==> src/rtl/sevenseg_bcd_driver_pkg.sv <==
// Shared definitions for the seven-segment BCD driver: segment patterns and FSM states.
package sevenseg_bcd_driver_pkg;

  // Active-high segment patterns, bit order {g,f,e,d,c,b,a}
  localparam logic [6:0] SEG_0     = 7'b0111111;
  localparam logic [6:0] SEG_1     = 7'b0000110;
  localparam logic [6:0] SEG_2     = 7'b1011011;
  localparam logic [6:0] SEG_3     = 7'b1001111;
  localparam logic [6:0] SEG_4     = 7'b1100110;
  localparam logic [6:0] SEG_5     = 7'b1101101;
  localparam logic [6:0] SEG_6     = 7'b1111101;
  localparam logic [6:0] SEG_7     = 7'b0000111;
  localparam logic [6:0] SEG_8     = 7'b1111111;
  localparam logic [6:0] SEG_9     = 7'b1101111;
  localparam logic [6:0] SEG_BLANK = 7'b0000000;

  typedef enum logic [1:0] {
    IDLE    = 2'd0,
    CONVERT = 2'd1,
    UPDATE  = 2'd2
  } state_t;

  function automatic logic [6:0] seg_pattern(input logic [3:0] nibble);
    case (nibble)
      4'd0:    return SEG_0;
      4'd1:    return SEG_1;
      4'd2:    return SEG_2;
      4'd3:    return SEG_3;
      4'd4:    return SEG_4;
      4'd5:    return SEG_5;
      4'd6:    return SEG_6;
      4'd7:    return SEG_7;
      4'd8:    return SEG_8;
      4'd9:    return SEG_9;
      default: return SEG_BLANK;
    endcase
  endfunction

endpackage

==> src/rtl/sevenseg_bcd_driver_encode.sv <==
// One BCD digit plus blank flag to an active-high seven-segment pattern.
module sevenseg_encode
  import sevenseg_bcd_driver_pkg::*;
(
  input  logic [3:0] digit,
  input  logic       blank,
  output logic [6:0] seg
);

  always_comb begin
    seg = blank ? SEG_BLANK : seg_pattern(digit);
  end

endmodule

==> src/rtl/sevenseg_bcd_driver.sv <==
// N-digit seven-segment driver: saturate, sequential double-dabble to BCD, static segments.
module sevenseg_bcd_driver
  import sevenseg_bcd_driver_pkg::*;
#(
  parameter int VALUE_W    = 8,
  parameter int DIGITS     = 2,
  parameter int ACTIVE_LOW = 1,
  parameter int BLANK_LZ   = 1
) (
  input  logic                  clk,
  input  logic                  rst,
  input  logic [VALUE_W-1:0]    value,
  input  logic                  load,
  output logic                  ready,
  output logic                  done,
  output logic                  overflow,
  output logic [7*DIGITS-1:0]   seg
);

  localparam int MAXV  = 10**DIGITS - 1;
  localparam int BCD_W = 4 * DIGITS;
  localparam int CMP_W = (VALUE_W > 20) ? VALUE_W : 20;
  localparam int CNT_W = $clog2(VALUE_W + 1);

  state_t              state;
  logic [BCD_W-1:0]    bcd;
  logic [VALUE_W-1:0]  bin;
  logic [CNT_W-1:0]    cnt;
  logic [BCD_W-1:0]    digits;
  logic                cap_ovf;
  logic [VALUE_W-1:0]  v_sat;
  logic [DIGITS-1:0]   blank;
  logic                zero_above;
  logic [7*DIGITS-1:0] seg_hi;

  function automatic logic [BCD_W-1:0] dabble_adjust(input logic [BCD_W-1:0] b);
    logic [BCD_W-1:0] r;
    r = b;
    for (int k = 0; k < DIGITS; k++) begin
      if (r[4*k +: 4] >= 4'd5) r[4*k +: 4] = r[4*k +: 4] + 4'd3;
    end
    return r;
  endfunction

  // Saturation keeps the BCD register from ever needing an extra digit
  always_comb begin
    cap_ovf = (CMP_W'(value) > CMP_W'(MAXV));
    v_sat   = cap_ovf ? VALUE_W'(MAXV) : value;
  end

  always_ff @(posedge clk) begin
    if (rst) begin
      state    <= IDLE;
      ready    <= 1'b1;
      done     <= 1'b0;
      overflow <= 1'b0;
      digits   <= '0;
      cnt      <= '0;
    end else begin
      done <= 1'b0;
      case (state)
        IDLE: begin
          if (load) begin
            bcd      <= '0;
            bin      <= v_sat;
            overflow <= cap_ovf;
            cnt      <= CNT_W'(VALUE_W);
            ready    <= 1'b0;
            state    <= CONVERT;
          end
        end
        CONVERT: begin
          {bcd, bin} <= {dabble_adjust(bcd), bin} << 1;
          cnt        <= cnt - CNT_W'(1);
          if (cnt == CNT_W'(1)) state <= UPDATE;
        end
        UPDATE: begin
          digits <= bcd;
          done   <= 1'b1;
          ready  <= 1'b1;
          state  <= IDLE;
        end
        default: state <= IDLE;
      endcase
    end
  end

  // A digit above the units is blank when it and everything above it is zero
  always_comb begin
    blank      = '0;
    zero_above = 1'b1;
    for (int k = DIGITS - 1; k >= 0; k--) begin
      zero_above = zero_above && (digits[4*k +: 4] == 4'd0);
      blank[k]   = (BLANK_LZ != 0) && (k != 0) && zero_above;
    end
  end

  for (genvar g = 0; g < DIGITS; g++) begin : g_digit
    sevenseg_encode u_enc (
      .digit (digits[4*g +: 4]),
      .blank (blank[g]),
      .seg   (seg_hi[7*g +: 7])
    );
  end

  assign seg = (ACTIVE_LOW != 0) ? ~seg_hi : seg_hi;

endmodule

==> config.mk <==
export PLATFORM = ihp-sg13g2
export DESIGN_NAME = sevenseg_bcd_driver
export DESIGN_NICKNAME = d
export VERILOG_FILES = /design/src/rtl/sevenseg_bcd_driver_pkg.sv /design/src/rtl/sevenseg_bcd_driver_encode.sv /design/src/rtl/sevenseg_bcd_driver.sv
export SDC_FILE = /design/constraint.sdc
export NUM_CORES = 1
export LEC_CHECK = 0
export BUFFER_PORTS_ARGS = -buffer_cell sg13g2_buf_2
export CAP_MARGIN = 20
export CORE_ASPECT_RATIO = 2
export CORE_MARGIN = 22
export CORE_UTILIZATION = 52
export DETAILED_ROUTE_END_ITERATION = 6
export GPL_ROUTABILITY_DRIVEN = 0
export GPL_TIMING_DRIVEN = 1
export PLACE_DENSITY_LB_ADDON = 0.08
export SYNTH_ARGS = -nofsm -noshare
export SYNTH_HDL_FRONTEND = slang
export SYNTH_SLANG_ARGS = --single-unit
==> constraint.sdc <==
create_clock -name clk -period 1.2 [get_ports clk]
set_clock_uncertainty 0.15 [all_clocks]
set_input_delay 0.12 -clock clk [delete_from_list [all_inputs] [get_ports clk]]
set_output_delay 0.12 -clock clk [all_outputs]
set_load 0.03 [all_outputs]
==> metrics.md, run 1 <==
| Metric | Value |
|---|---|
| Register area | 0.00231 mm² |
| Starting density of the core | 53.8% |
| Synth cell types | 34 |
| Initial antenna violation count | 0 |
| Total congestion overflow | 0 |
| Vias in the first global route | 1,782 |
| Number of H-tree levels | 3 |
| Crit path capture type | flip-flop |
| Critical path fanouts, max | 8 |
| Slowest CP cell | mux2_2 |
| Top sig layer | Metal4 |
| Syn Inst Count | 250 |
| Worst path cell trace | nor2b_2 -> buf_8 -> mux2_2 -> buf_1 -> a21o_1 -> a221oi_1 |
| CTS buffer count | 9 |
| Buffers plus inverters on the worst setup path | 2 |
| Vias/cell | 5.21 |
| Worst IR Drop VDD | 7600 µV |
| Post-detail-place hpwl | 5310 µm |
| Final worst-path cycle share | 102% |
| Critical Path Start Type | flip-flop |
| Mean Syn Cell Area | 17.3 µm² |
| DR iter-0 viols | 91 |
| DIE WIDTH | 108 µm |
| WL Metal4 | 333 µm |
| Max Cap Viol | 0 |
| Violated checks | negative setup slack |
| P_leak | 180 nW |
| CP Data Arrival Time | 1.16 ns |
| Pwr dens | 552 mW/mm² |
| Die H | 173 µm |
| Setup CP Type | flip-flop to flip-flop |
| Worst skew pair latency | 0.23 ns |
| Unrepaired setup endpoints after global routing | true |
| Ports | 28 |
| WL per Instance | 18.9 µm |
| Ant diodes | 0 |
| Final #Nets | 398 |
| FMAX | 820 MHz |
| Relative slew margins | 91.2% |
| Core area | 0.00802 mm² |
| Total GRT Usage | 5.38% |
| Share of cells above drive strength 1 | 21.8% |
| Pins over their fanout limit | 0 |
| Sequential element share of the synthesized area | 53.3% |
| Root buffer cell | buf_4 |
| Max-slew violation count | 0 |
| Detailed-router iteration count before antenna repair | 4 |
| CTS Buffer Depth | 2 |
| Number of I/O port buffers | 27 |
| Fillers | 410 |
| Period minus WS final | 1.22 ns |
| Footprint of the multi-input gates | 0.00170 mm² |
| Final setup viols | 2 |
| Largest net degree at the start of global routing | 9 |
| Via count | 2,010 |
| Least-Margin Pin Slew | 0.220 ns |
| Metal2 WL | 4650 µm |
| Final antenna-violating net count | 0 |
| Synth warnings | 1 |
| # clock sinks | 47 |
| Post-Route Utilization | 70.4% |
| Result of the run | finished, violations left |
| Number of cell rows | 33 |
| Clock transition at the registers of the reported paths | 0.04 ns |
| Setup_tns | -0.0346 ns |
| Metal3 WL post-DR | 2300 µm |
| Final WS setup | -0.0200 ns |
| Flops & latches, synth | 47 |
| HP Class | primary input to flip-flop |
| Post-Syn Area | 0.00432 mm² |
| Drc violations | 0 |
| Die ar. | 0.0187 mm² |
| CP peak stage delay | 0.21 ns |
| # Taps | 0 |
| First-pass GRT wire length | 11,100 µm |
| Endpoints failing hold | 0 |
| WP data required | 1.14 ns |
| CTS tree | built |
| Area grow syn2layout | 30.8% |
| Top delay family on crit path | compound AO/OA/AOI/OAI gates |
| Total wire length | 7290 µm |
-- synthesized netlist by cell type --
master     n  area share, %
a21o_1     3           0.88
nor2_1    18            3.0
nor4_1     3           0.76
inv_1     21            2.6
or4_1      1           0.34
o21ai_1   29            6.1
and2_1     3           0.63
inv_2      4           0.67
buf_4      2           0.67
nor3_1     5            1.1
inv_4      2           0.50
a221oi_1   7            2.4
nor2b_2    1           0.29
nand3_1    2           0.42
nor2_2     1           0.25
dfrbpq_1  47             53
mux2_1     4            1.7
xnor2_1    2           0.67
nand3b_1   1           0.29
buf_8      3            1.6
or2_1      6            1.3
mux2_2     6            2.8
tiehi      1           0.17
nand2b_1  16            3.4
buf_1      1           0.17
or3_1      1           0.29
nor4_2     2            1.0
a21oi_1    9            1.9
nor2b_1    6            1.3
a22oi_1   14            3.5
nand2b_2   1           0.34
nand2_1   24            4.0
buf_2      3           0.63
buf_16     1            1.1
-- power by group --
part           internal (W)  total, W  switching [W]
Sequential          0.00218   0.00222      0.0000397
Clock              0.000278  0.000598       0.000320
Combinational      0.000139  0.000294       0.000155
-- cell families after synthesis --
family	count (synthesis)	synth area share (%)
and+or+nand+nor	91	18.6
AOI/OAI and AO/OA	62	14.7
DFF	47	53.3
buffers and inverters	37	7.99
muxes	10	4.46
xor gates and xnor gates	2	0.673
other	1	0.168
-- metrics by stage --
step	power (W)	area (µm²)	instances	setup WS (ns)	hold WS [ns]
final	0.00312	5650	386	-0.0200	0.0350
after global routing	0.00323	5650	386	-0.102	0.0215
after CTS	0.00313	5320	368	-0.0171	0.0237
after detailed placement	0.00253	5020	345	-0.0113	0.128
after global placement	0.00252	5020	345	0.0322	0.127
after floorplan	0.00244	4650	296	0.0126	0.0808
-- layer usage --
| layer | GRT usage, % | vias up |
|---|---|---|
| Metal1 | - | 1119 |
| Metal3 | 6.21 | 64 |
| Metal4 | 0 | 0 |
| Metal5 | 0 | - |
| Metal2 | 16.8 | 827 |
-- worst min-delay path: stages --
cell,delay [ns]
buf_2,0.10
buf_2,0.12
nor2b_1,0.04
-- final timing paths --
kind	cells past startpoint	start	endpoint	slack [ns]
worst max register to register	6	state[1]	seg_hi[5]	-0.02
worst min-delay path	3	rst	done	0.03
worst max-delay path	6	state[1]	seg_hi[5]	-0.02
worst min register to register	2	bin[0]	bin[0]	0.14
-- cell usage in the layout (no fill, tap or decap), drive strengths merged, types with 6 or more instances in the layout --
cell type	count
nor2	19
or2	6
buf	94
nor2b	7
nand2b	17
o21ai	29
nand2	24
inv	28
a22oi	14
tiehi	47
dfrbpq	47
a221oi	7
a21oi	9
mux2	10
-- cell type report --
| class | instances | share of cell area (%) |
|---|---|---|
| inverter | 27 | 3.12 |
| timing repair buffer | 90 | 17.4 |
| multi-input combinational | 165 | 30.1 |
| clock inverter | 1 | 0.0964 |
| tie | 47 | 6.04 |
| clock buffer | 9 | 2.31 |
| sequential | 47 | 40.8 |
-- repair_timing --
| item | in CTS | in global routing |
|---|---|---|
| pin swaps | 2 | 16 |
| gates resized for setup | 4 | 36 |
| endpoints found under the setup margin | 2 | 23 |
| hold endpoints to repair | 5 | 0 |
| hold buffers | 5 | 0 |
| setup buffers | 8 | 18 |
Note: power is estimated with default switching activity, not from simulation.
==> inputs of run 2 (changes only) <==
--- a/config.mk
+++ b/config.mk
@@ -14,6 +14,7 @@
 export GPL_ROUTABILITY_DRIVEN = 0
 export GPL_TIMING_DRIVEN = 1
 export PLACE_DENSITY_LB_ADDON = 0.08
+export SKIP_LAST_GASP = 1
 export SYNTH_ARGS = -nofsm -noshare
 export SYNTH_HDL_FRONTEND = slang
 export SYNTH_SLANG_ARGS = --single-unit
==> run 2 against run 1 <==
  * The flow still finishes with violations (negative setup slack)
  * Clock-buffer cell count unchanged
  * First-iteration DRC count up 6.6%
  * Worst hold slack worse by 0.0030 ns
  * Combinational power about the same
  * Clock power about the same
  * Routed wire length down 0.52%
  * Sequential power about the same
  * Final cell count unchanged
  * Flip-flop and latch count unchanged
==> metrics.md, run 2 (same netlist as run 1, synthesis figures left out) <==
| Metric | Value |
|---|---|
| Violated checks | negative setup slack |
| Switch Pwr | 0.000513 W |
| Metal3 WL post-DR | 2290 µm |
| Dpl ws | -0.0113 ns |
| Most frequent cells in the layout | tiehi, dfrbpq_1, buf_1 |
| Slowest CP cell | mux2_2 |
| Total GRT Usage | 5.38% |
| Number of cell rows | 33 |
| Reg2reg start | state[1] |
| Most common cell after layout, fill and taps aside | tiehi |
| Ports | 28 |
| CTS buffer count | 9 |
| Hold Slack | 0.0319 ns |
| Final worst-path cycle share | 102% |
| P_leak | 181 nW |
| Core area | 0.00802 mm² |
| Post-detail-place hpwl | 5310 µm |
| Switching part of the total | 16.5% |
| Pins over their fanout limit | 0 |
| CP peak stage delay | 0.21 ns |
| Critical Path Start Type | flip-flop |
| Setup CP Type | flip-flop to flip-flop |
| First-pass GRT wire length | 11,100 µm |
| Least-Margin Pin Slew | 0.221 ns |
| # Taps | 0 |
| Worst IR Drop VDD | 7600 µV |
| Vias in the first global route | 1,782 |
| WP data required | 1.15 ns |
| # clock sinks | 47 |
| Final antenna-violating net count | 0 |
| Logic pwr share | 9.4% |
| Setup crit start | state[1] |
| Area grow syn2layout | 30.0% |
| Internal | 0.00260 W |
| Endpoints failing hold | 0 |
| Final setup viols | 2 |
| Die H | 173 µm |
| Period minus WS final | 1.22 ns |
| Footprint of the multi-input gates | 0.00170 mm² |
| Number of H-tree levels | 3 |
| Register area | 0.00231 mm² |
| Share of cells above drive strength 1 | 21.0% |
| Result of the run | finished, violations left |
| Max Cap Viol | 0 |
| RR Endpoint | seg_hi[3] |
| Unrepaired setup endpoints after global routing | true |
| Crit path capture type | flip-flop |
| Pwr dens | 555 mW/mm² |
| Worst skew pair latency | 0.23 ns |
| Initial antenna violation count | 0 |
| Clock transition at the registers of the reported paths | 0.04 ns |
| Number of I/O port buffers | 27 |
| Largest net degree at the start of global routing | 9 |
| Metal2 WL | 4660 µm |
| Worst reg2reg path depth | 6 |
| Fillers | 411 |
| Clock power share | 19.2% |
| Via count | 1,998 |
| Total congestion overflow | 0 |
| Critical path fanouts, max | 8 |
| Finished Layout Cells | 386 |
| FMAX | 819 MHz |
| DIE WIDTH | 108 µm |
| Ant diodes | 0 |
| DR iter-0 viols | 97 |
| Top sig layer | Metal4 |
| Final #Nets | 398 |
| Starting density of the core | 53.8% |
| CTS tree | built |
| WL per Instance | 18.8 µm |
| Final WS setup | -0.0210 ns |
| Worst path cell trace | nor2b_2 -> buf_8 -> mux2_2 -> buf_2 -> o21ai_1 -> a221oi_1 |
| R2r setup slk | -0.02 ns |
| Placed instance count | 345 |
| Die ar. | 0.0187 mm² |
| CTS Buffer Depth | 2 |
| WL Metal4 | 297 µm |
| HP Class | primary input to flip-flop |
| Vias/cell | 5.18 |
| Relative slew margins | 91.2% |
| Flop pwr share | 71.4% |
| CP Data Arrival Time | 1.17 ns |
| Root buffer cell | buf_4 |
| Total wire length | 7250 µm |
| Max-slew violation count | 0 |
| Critical Path End | seg_hi[3] |
| Detailed-router iteration count before antenna repair | 4 |
| Drc violations | 0 |
## run 2: cell types whose count changed in the layout (fill, tap and decap cells not counted)
cell | before | now
buf_1 | 40 | 43
buf_8 | 13 | 11
buf_2 | 29 | 28
## run 2: cell type report
type | count | share of cell area [%]
clock buffer | 9 | 2.33
clock inverter | 1 | 0.0970
inverter | 27 | 3.14
multi-input combinational | 165 | 30.3
sequential | 47 | 41.1
tie | 47 | 6.08
timing repair buffer | 90 | 16.9
## run 2: layer usage
layer / GRT usage [%] / vias to the layer above
Metal5: 0 / -
Metal4: 0 / 0
Metal3: 6.21 / 58
Metal2: 16.8 / 823
Metal1: - / 1117
## run 2: timing repair
item	CTS	global route
pin swaps	2	16
hold buffers	5	0
setup buffers	8	18
endpoints found under the setup margin	2	23
resized for setup	4	31
hold endpoints to repair	5	0
## run 2: how the worst min path moves through the flow
stage	startpoint	to	slack, ns	cells past startpoint
detailed placement	bin[5]	bin[5]	0.13	2
finish	rst	done	0.03	3
global route	value[6]	bin[6]	0.02	4
floorplan	value[2]	bin[2]	0.08	2
CTS	rst	done	0.02	3
global placement	bin[0]	bin[0]	0.13	2
## run 2: stage by stage
step | TNS, ns | area [µm²] | total power (W) | utilization, %
after CTS | -0.0275 | 5320 | 0.00313 | 66.3
final | -0.0373 | 5610 | 0.00311 | 69.9
after global routing | -0.810 | 5610 | 0.00323 | 69.9
after global placement | 0 | 5020 | 0.00252 | 62.6
after floorplan | 0 | 4650 | 0.00244 | -
after detailed placement | -0.0113 | 5020 | 0.00253 | 62.6
## run 2: power by group through the flow
stage / combinational, W / sequential, W / clock (W)
CTS: 0.000288 / 0.00222 / 0.000623
global route: 0.000323 / 0.00223 / 0.000676
global placement: 0.000272 / 0.00225 / 0
finish: 0.000291 / 0.00222 / 0.000598
detailed placement: 0.000276 / 0.00225 / 0
floorplan: 0.000193 / 0.00225 / 0
## run 2: worst max-delay path, delay by kind of cell (launching register included)
family	cells	cell delay, ns
AOI/OAI and AO/OA	2	0.23
buffers and inverters	2	0.20
DFF	1	0.18
muxes	1	0.21
and+or+nand+nor	1	0.12
==> inputs of run 3 (changes only) <==
--- a/config.mk
+++ b/config.mk
@@ -5,14 +5,15 @@
 export SDC_FILE = /design/constraint.sdc
 export NUM_CORES = 1
 export LEC_CHECK = 0
-export BUFFER_PORTS_ARGS = -buffer_cell sg13g2_buf_2
+export BUFFER_PORTS_ARGS = -buffer_cell sg13g2_buf_4
 export CAP_MARGIN = 20
+export CELL_PAD_IN_SITES_DETAIL_PLACEMENT = 1
+export CELL_PAD_IN_SITES_GLOBAL_PLACEMENT = 1
 export CORE_ASPECT_RATIO = 2
 export CORE_MARGIN = 22
-export CORE_UTILIZATION = 52
+export CORE_UTILIZATION = 42
 export DETAILED_ROUTE_END_ITERATION = 6
 export GPL_ROUTABILITY_DRIVEN = 0
-export GPL_TIMING_DRIVEN = 1
 export PLACE_DENSITY_LB_ADDON = 0.08
 export SKIP_LAST_GASP = 1
 export SYNTH_ARGS = -nofsm -noshare
==> run 3 against run 2 <==
  * The flow still finishes with violations (negative setup slack)
  * Final cell count is 4.4% lower
  * Final area is 1.2% lower
  * Critical endpoint unchanged
  * Largest cell class unchanged
  * Maximum frequency is 1.6% higher
  * Worst hold slack worse by 0.023 ns
  * Highest routed layer unchanged
==> metrics.md, run 3 (same netlist as run 1, synthesis figures left out) <==
| Metric | Value |
|---|---|
| Result of the run | finished, violations left |
| Violated checks | negative setup slack |
| Final WS setup | -0.00116 ns |
| P_leak | 273 nW |
| Ports | 28 |
| Die H | 187 µm |
| Critical path fanouts, max | 8 |
| Dpl ws | -0.0219 ns |
| Metal3 WL post-DR | 2600 µm |
| Area grow syn2layout | 28.5% |
| Unrepaired setup endpoints after global routing | true |
| Final setup viols | 1 |
| WL Metal4 | 131 µm |
| Via count | 1,908 |
| Setup CP Type | flip-flop to flip-flop |
| Number of H-tree levels | 3 |
| WL per Instance | 21.8 µm |
| Number of I/O port buffers | 27 |
| Crit path capture type | flip-flop |
| Hold Slack | 0.00919 ns |
| Total congestion overflow | 0 |
| Total wire length | 8030 µm |
| Largest net degree at the start of global routing | 9 |
| CTS tree | built |
| DIE WIDTH | 116 µm |
| RR Endpoint | seg_hi[3] |
| Period minus WS final | 1.20 ns |
| Worst reg2reg path depth | 5 |
| Relative slew margins | 89.7% |
| Placed Area | 0.00520 mm² |
| Detailed-router iteration count before antenna repair | 4 |
| Hold path depth | 3 |
| Initial antenna violation count | 0 |
| Reg2reg start | state[1] |
| Vias/cell | 5.17 |
| First-pass GRT wire length | 12,700 µm |
| CP Data Arrival Time | 1.07 ns |
| Post-layout instance area | 0.00555 mm² |
| Post-detail-place hpwl | 6360 µm |
| Most frequent cells in the layout | dfrbpq_1, tiehi, o21ai_1, buf_4, buf_1 |
| CTS Buffer Depth | 2 |
| HP Class | primary input to flip-flop |
| Final worst-path cycle share | 100% |
| Max-slew violation count | 0 |
| Pwr dens | 624 mW/mm² |
| Overall power | 0.00346 W |
| Starting density of the core | 43.2% |
| DR iter-0 viols | 127 |
| Vias in the first global route | 1,943 |
| Clock transition at the registers of the reported paths | 0.03 ns |
| Max Cap Viol | 0 |
| Share of cells above drive strength 1 | 18.7% |
| Endpoints failing hold | 0 |
| Min-Delay Endpoint | bin[0] |
| Drc violations | 0 |
| # clock sinks | 47 |
| Die ar. | 0.0217 mm² |
| Finished Layout Cells | 369 |
| Pins over their fanout limit | 0 |
| Critical Path Start Type | flip-flop |
| Placed instance count | 350 |
| Worst IR Drop VDD | 6270 µV |
| R2r setup slk | -0.001 ns |
| Metal2 WL | 5300 µm |
| Least-Margin Pin Slew | 0.259 ns |
| Final antenna-violating net count | 0 |
| Fillers | 699 |
| # Taps | 0 |
| Min-delay src | value[0] |
| Total GRT Usage | 5.38% |
| WP data required | 1.07 ns |
| CTS buffer count | 9 |
| FMAX | 833 MHz |
| Core area | 0.0100 mm² |
| Number of cell rows | 37 |
| Final #Nets | 381 |
| Worst skew pair latency | 0.18 ns |
| Root buffer cell | buf_8 |
| Ant diodes | 0 |
[run 3: cell count changes in the layout (fill, tap and decap cells not counted), sizes merged]
cell	delta
buf	-15
dlygate4sd3	-2
[run 3: worst max-delay path by stage]
stage	start	end	depth (start not counted)
3_3_place_gp	state[1]	flip-flop	6
4_1_cts	state[1]	seg_hi[3]	6
5_1_grt	state[1]	flip-flop	6
6_report	state[1]	seg_hi[3]	5
2_1_floorplan	state[0]	seg_hi[5]	7
3_5_place_dp	rst	seg_hi[3]	7
[run 3: repair_timing]
action	CTS	global route
endpoints found under the setup margin	3	19
hold buffers	3	0
setup buffers	1	5
gates resized for setup	3	6
pin swaps	3	5
endpoints found under the hold margin	3	0
[run 3: through the flow]
| step | TNS, ns | utilization [%] |
|---|---|---|
| after floorplan | 0 | - |
| after CTS | 0 | 54.8 |
| after global placement | 0 | 52.0 |
| after detailed placement | -0.0219 | 52.0 |
| after global routing | -0.520 | 55.5 |
| final | -0.00116 | 55.5 |
[run 3: critical path, cell delays in order, from the launching register on]
cell and delay, ns:
dfrbpq_1 0.18, nor2b_2 0.12, buf_8 0.10, mux2_2 0.22
nand2b_1 0.11, a221oi_1 0.17
[run 3: routing by layer]
layer	global-route usage, %	share of wire [%]	vias to the layer above
Metal3	6.11	32	28
Metal4	0	1.6	0
Metal5	0	0	-
Metal1	-	-	1087
Metal2	16.9	66	793
[run 3: cell type report]
class	instances	area (µm²)	share of cell area, %
Clock buffer	9	212	3.83
Multi-Input combinational cell	165	1670	30.0
Sequential cell	47	2300	41.5
Clock inverter	1	5.44	0.0981
Inverter	27	172	3.11
Timing Repair Buffer	73	847	15.3
Tie cell	47	341	6.15
[run 3: where the power goes]
part	switching (W)	total (W)	internal [W]
clock network	0.000379	0.000932	0.000553
logic	0.000154	0.000294	0.000140
registers	0.0000440	0.00224	0.00219
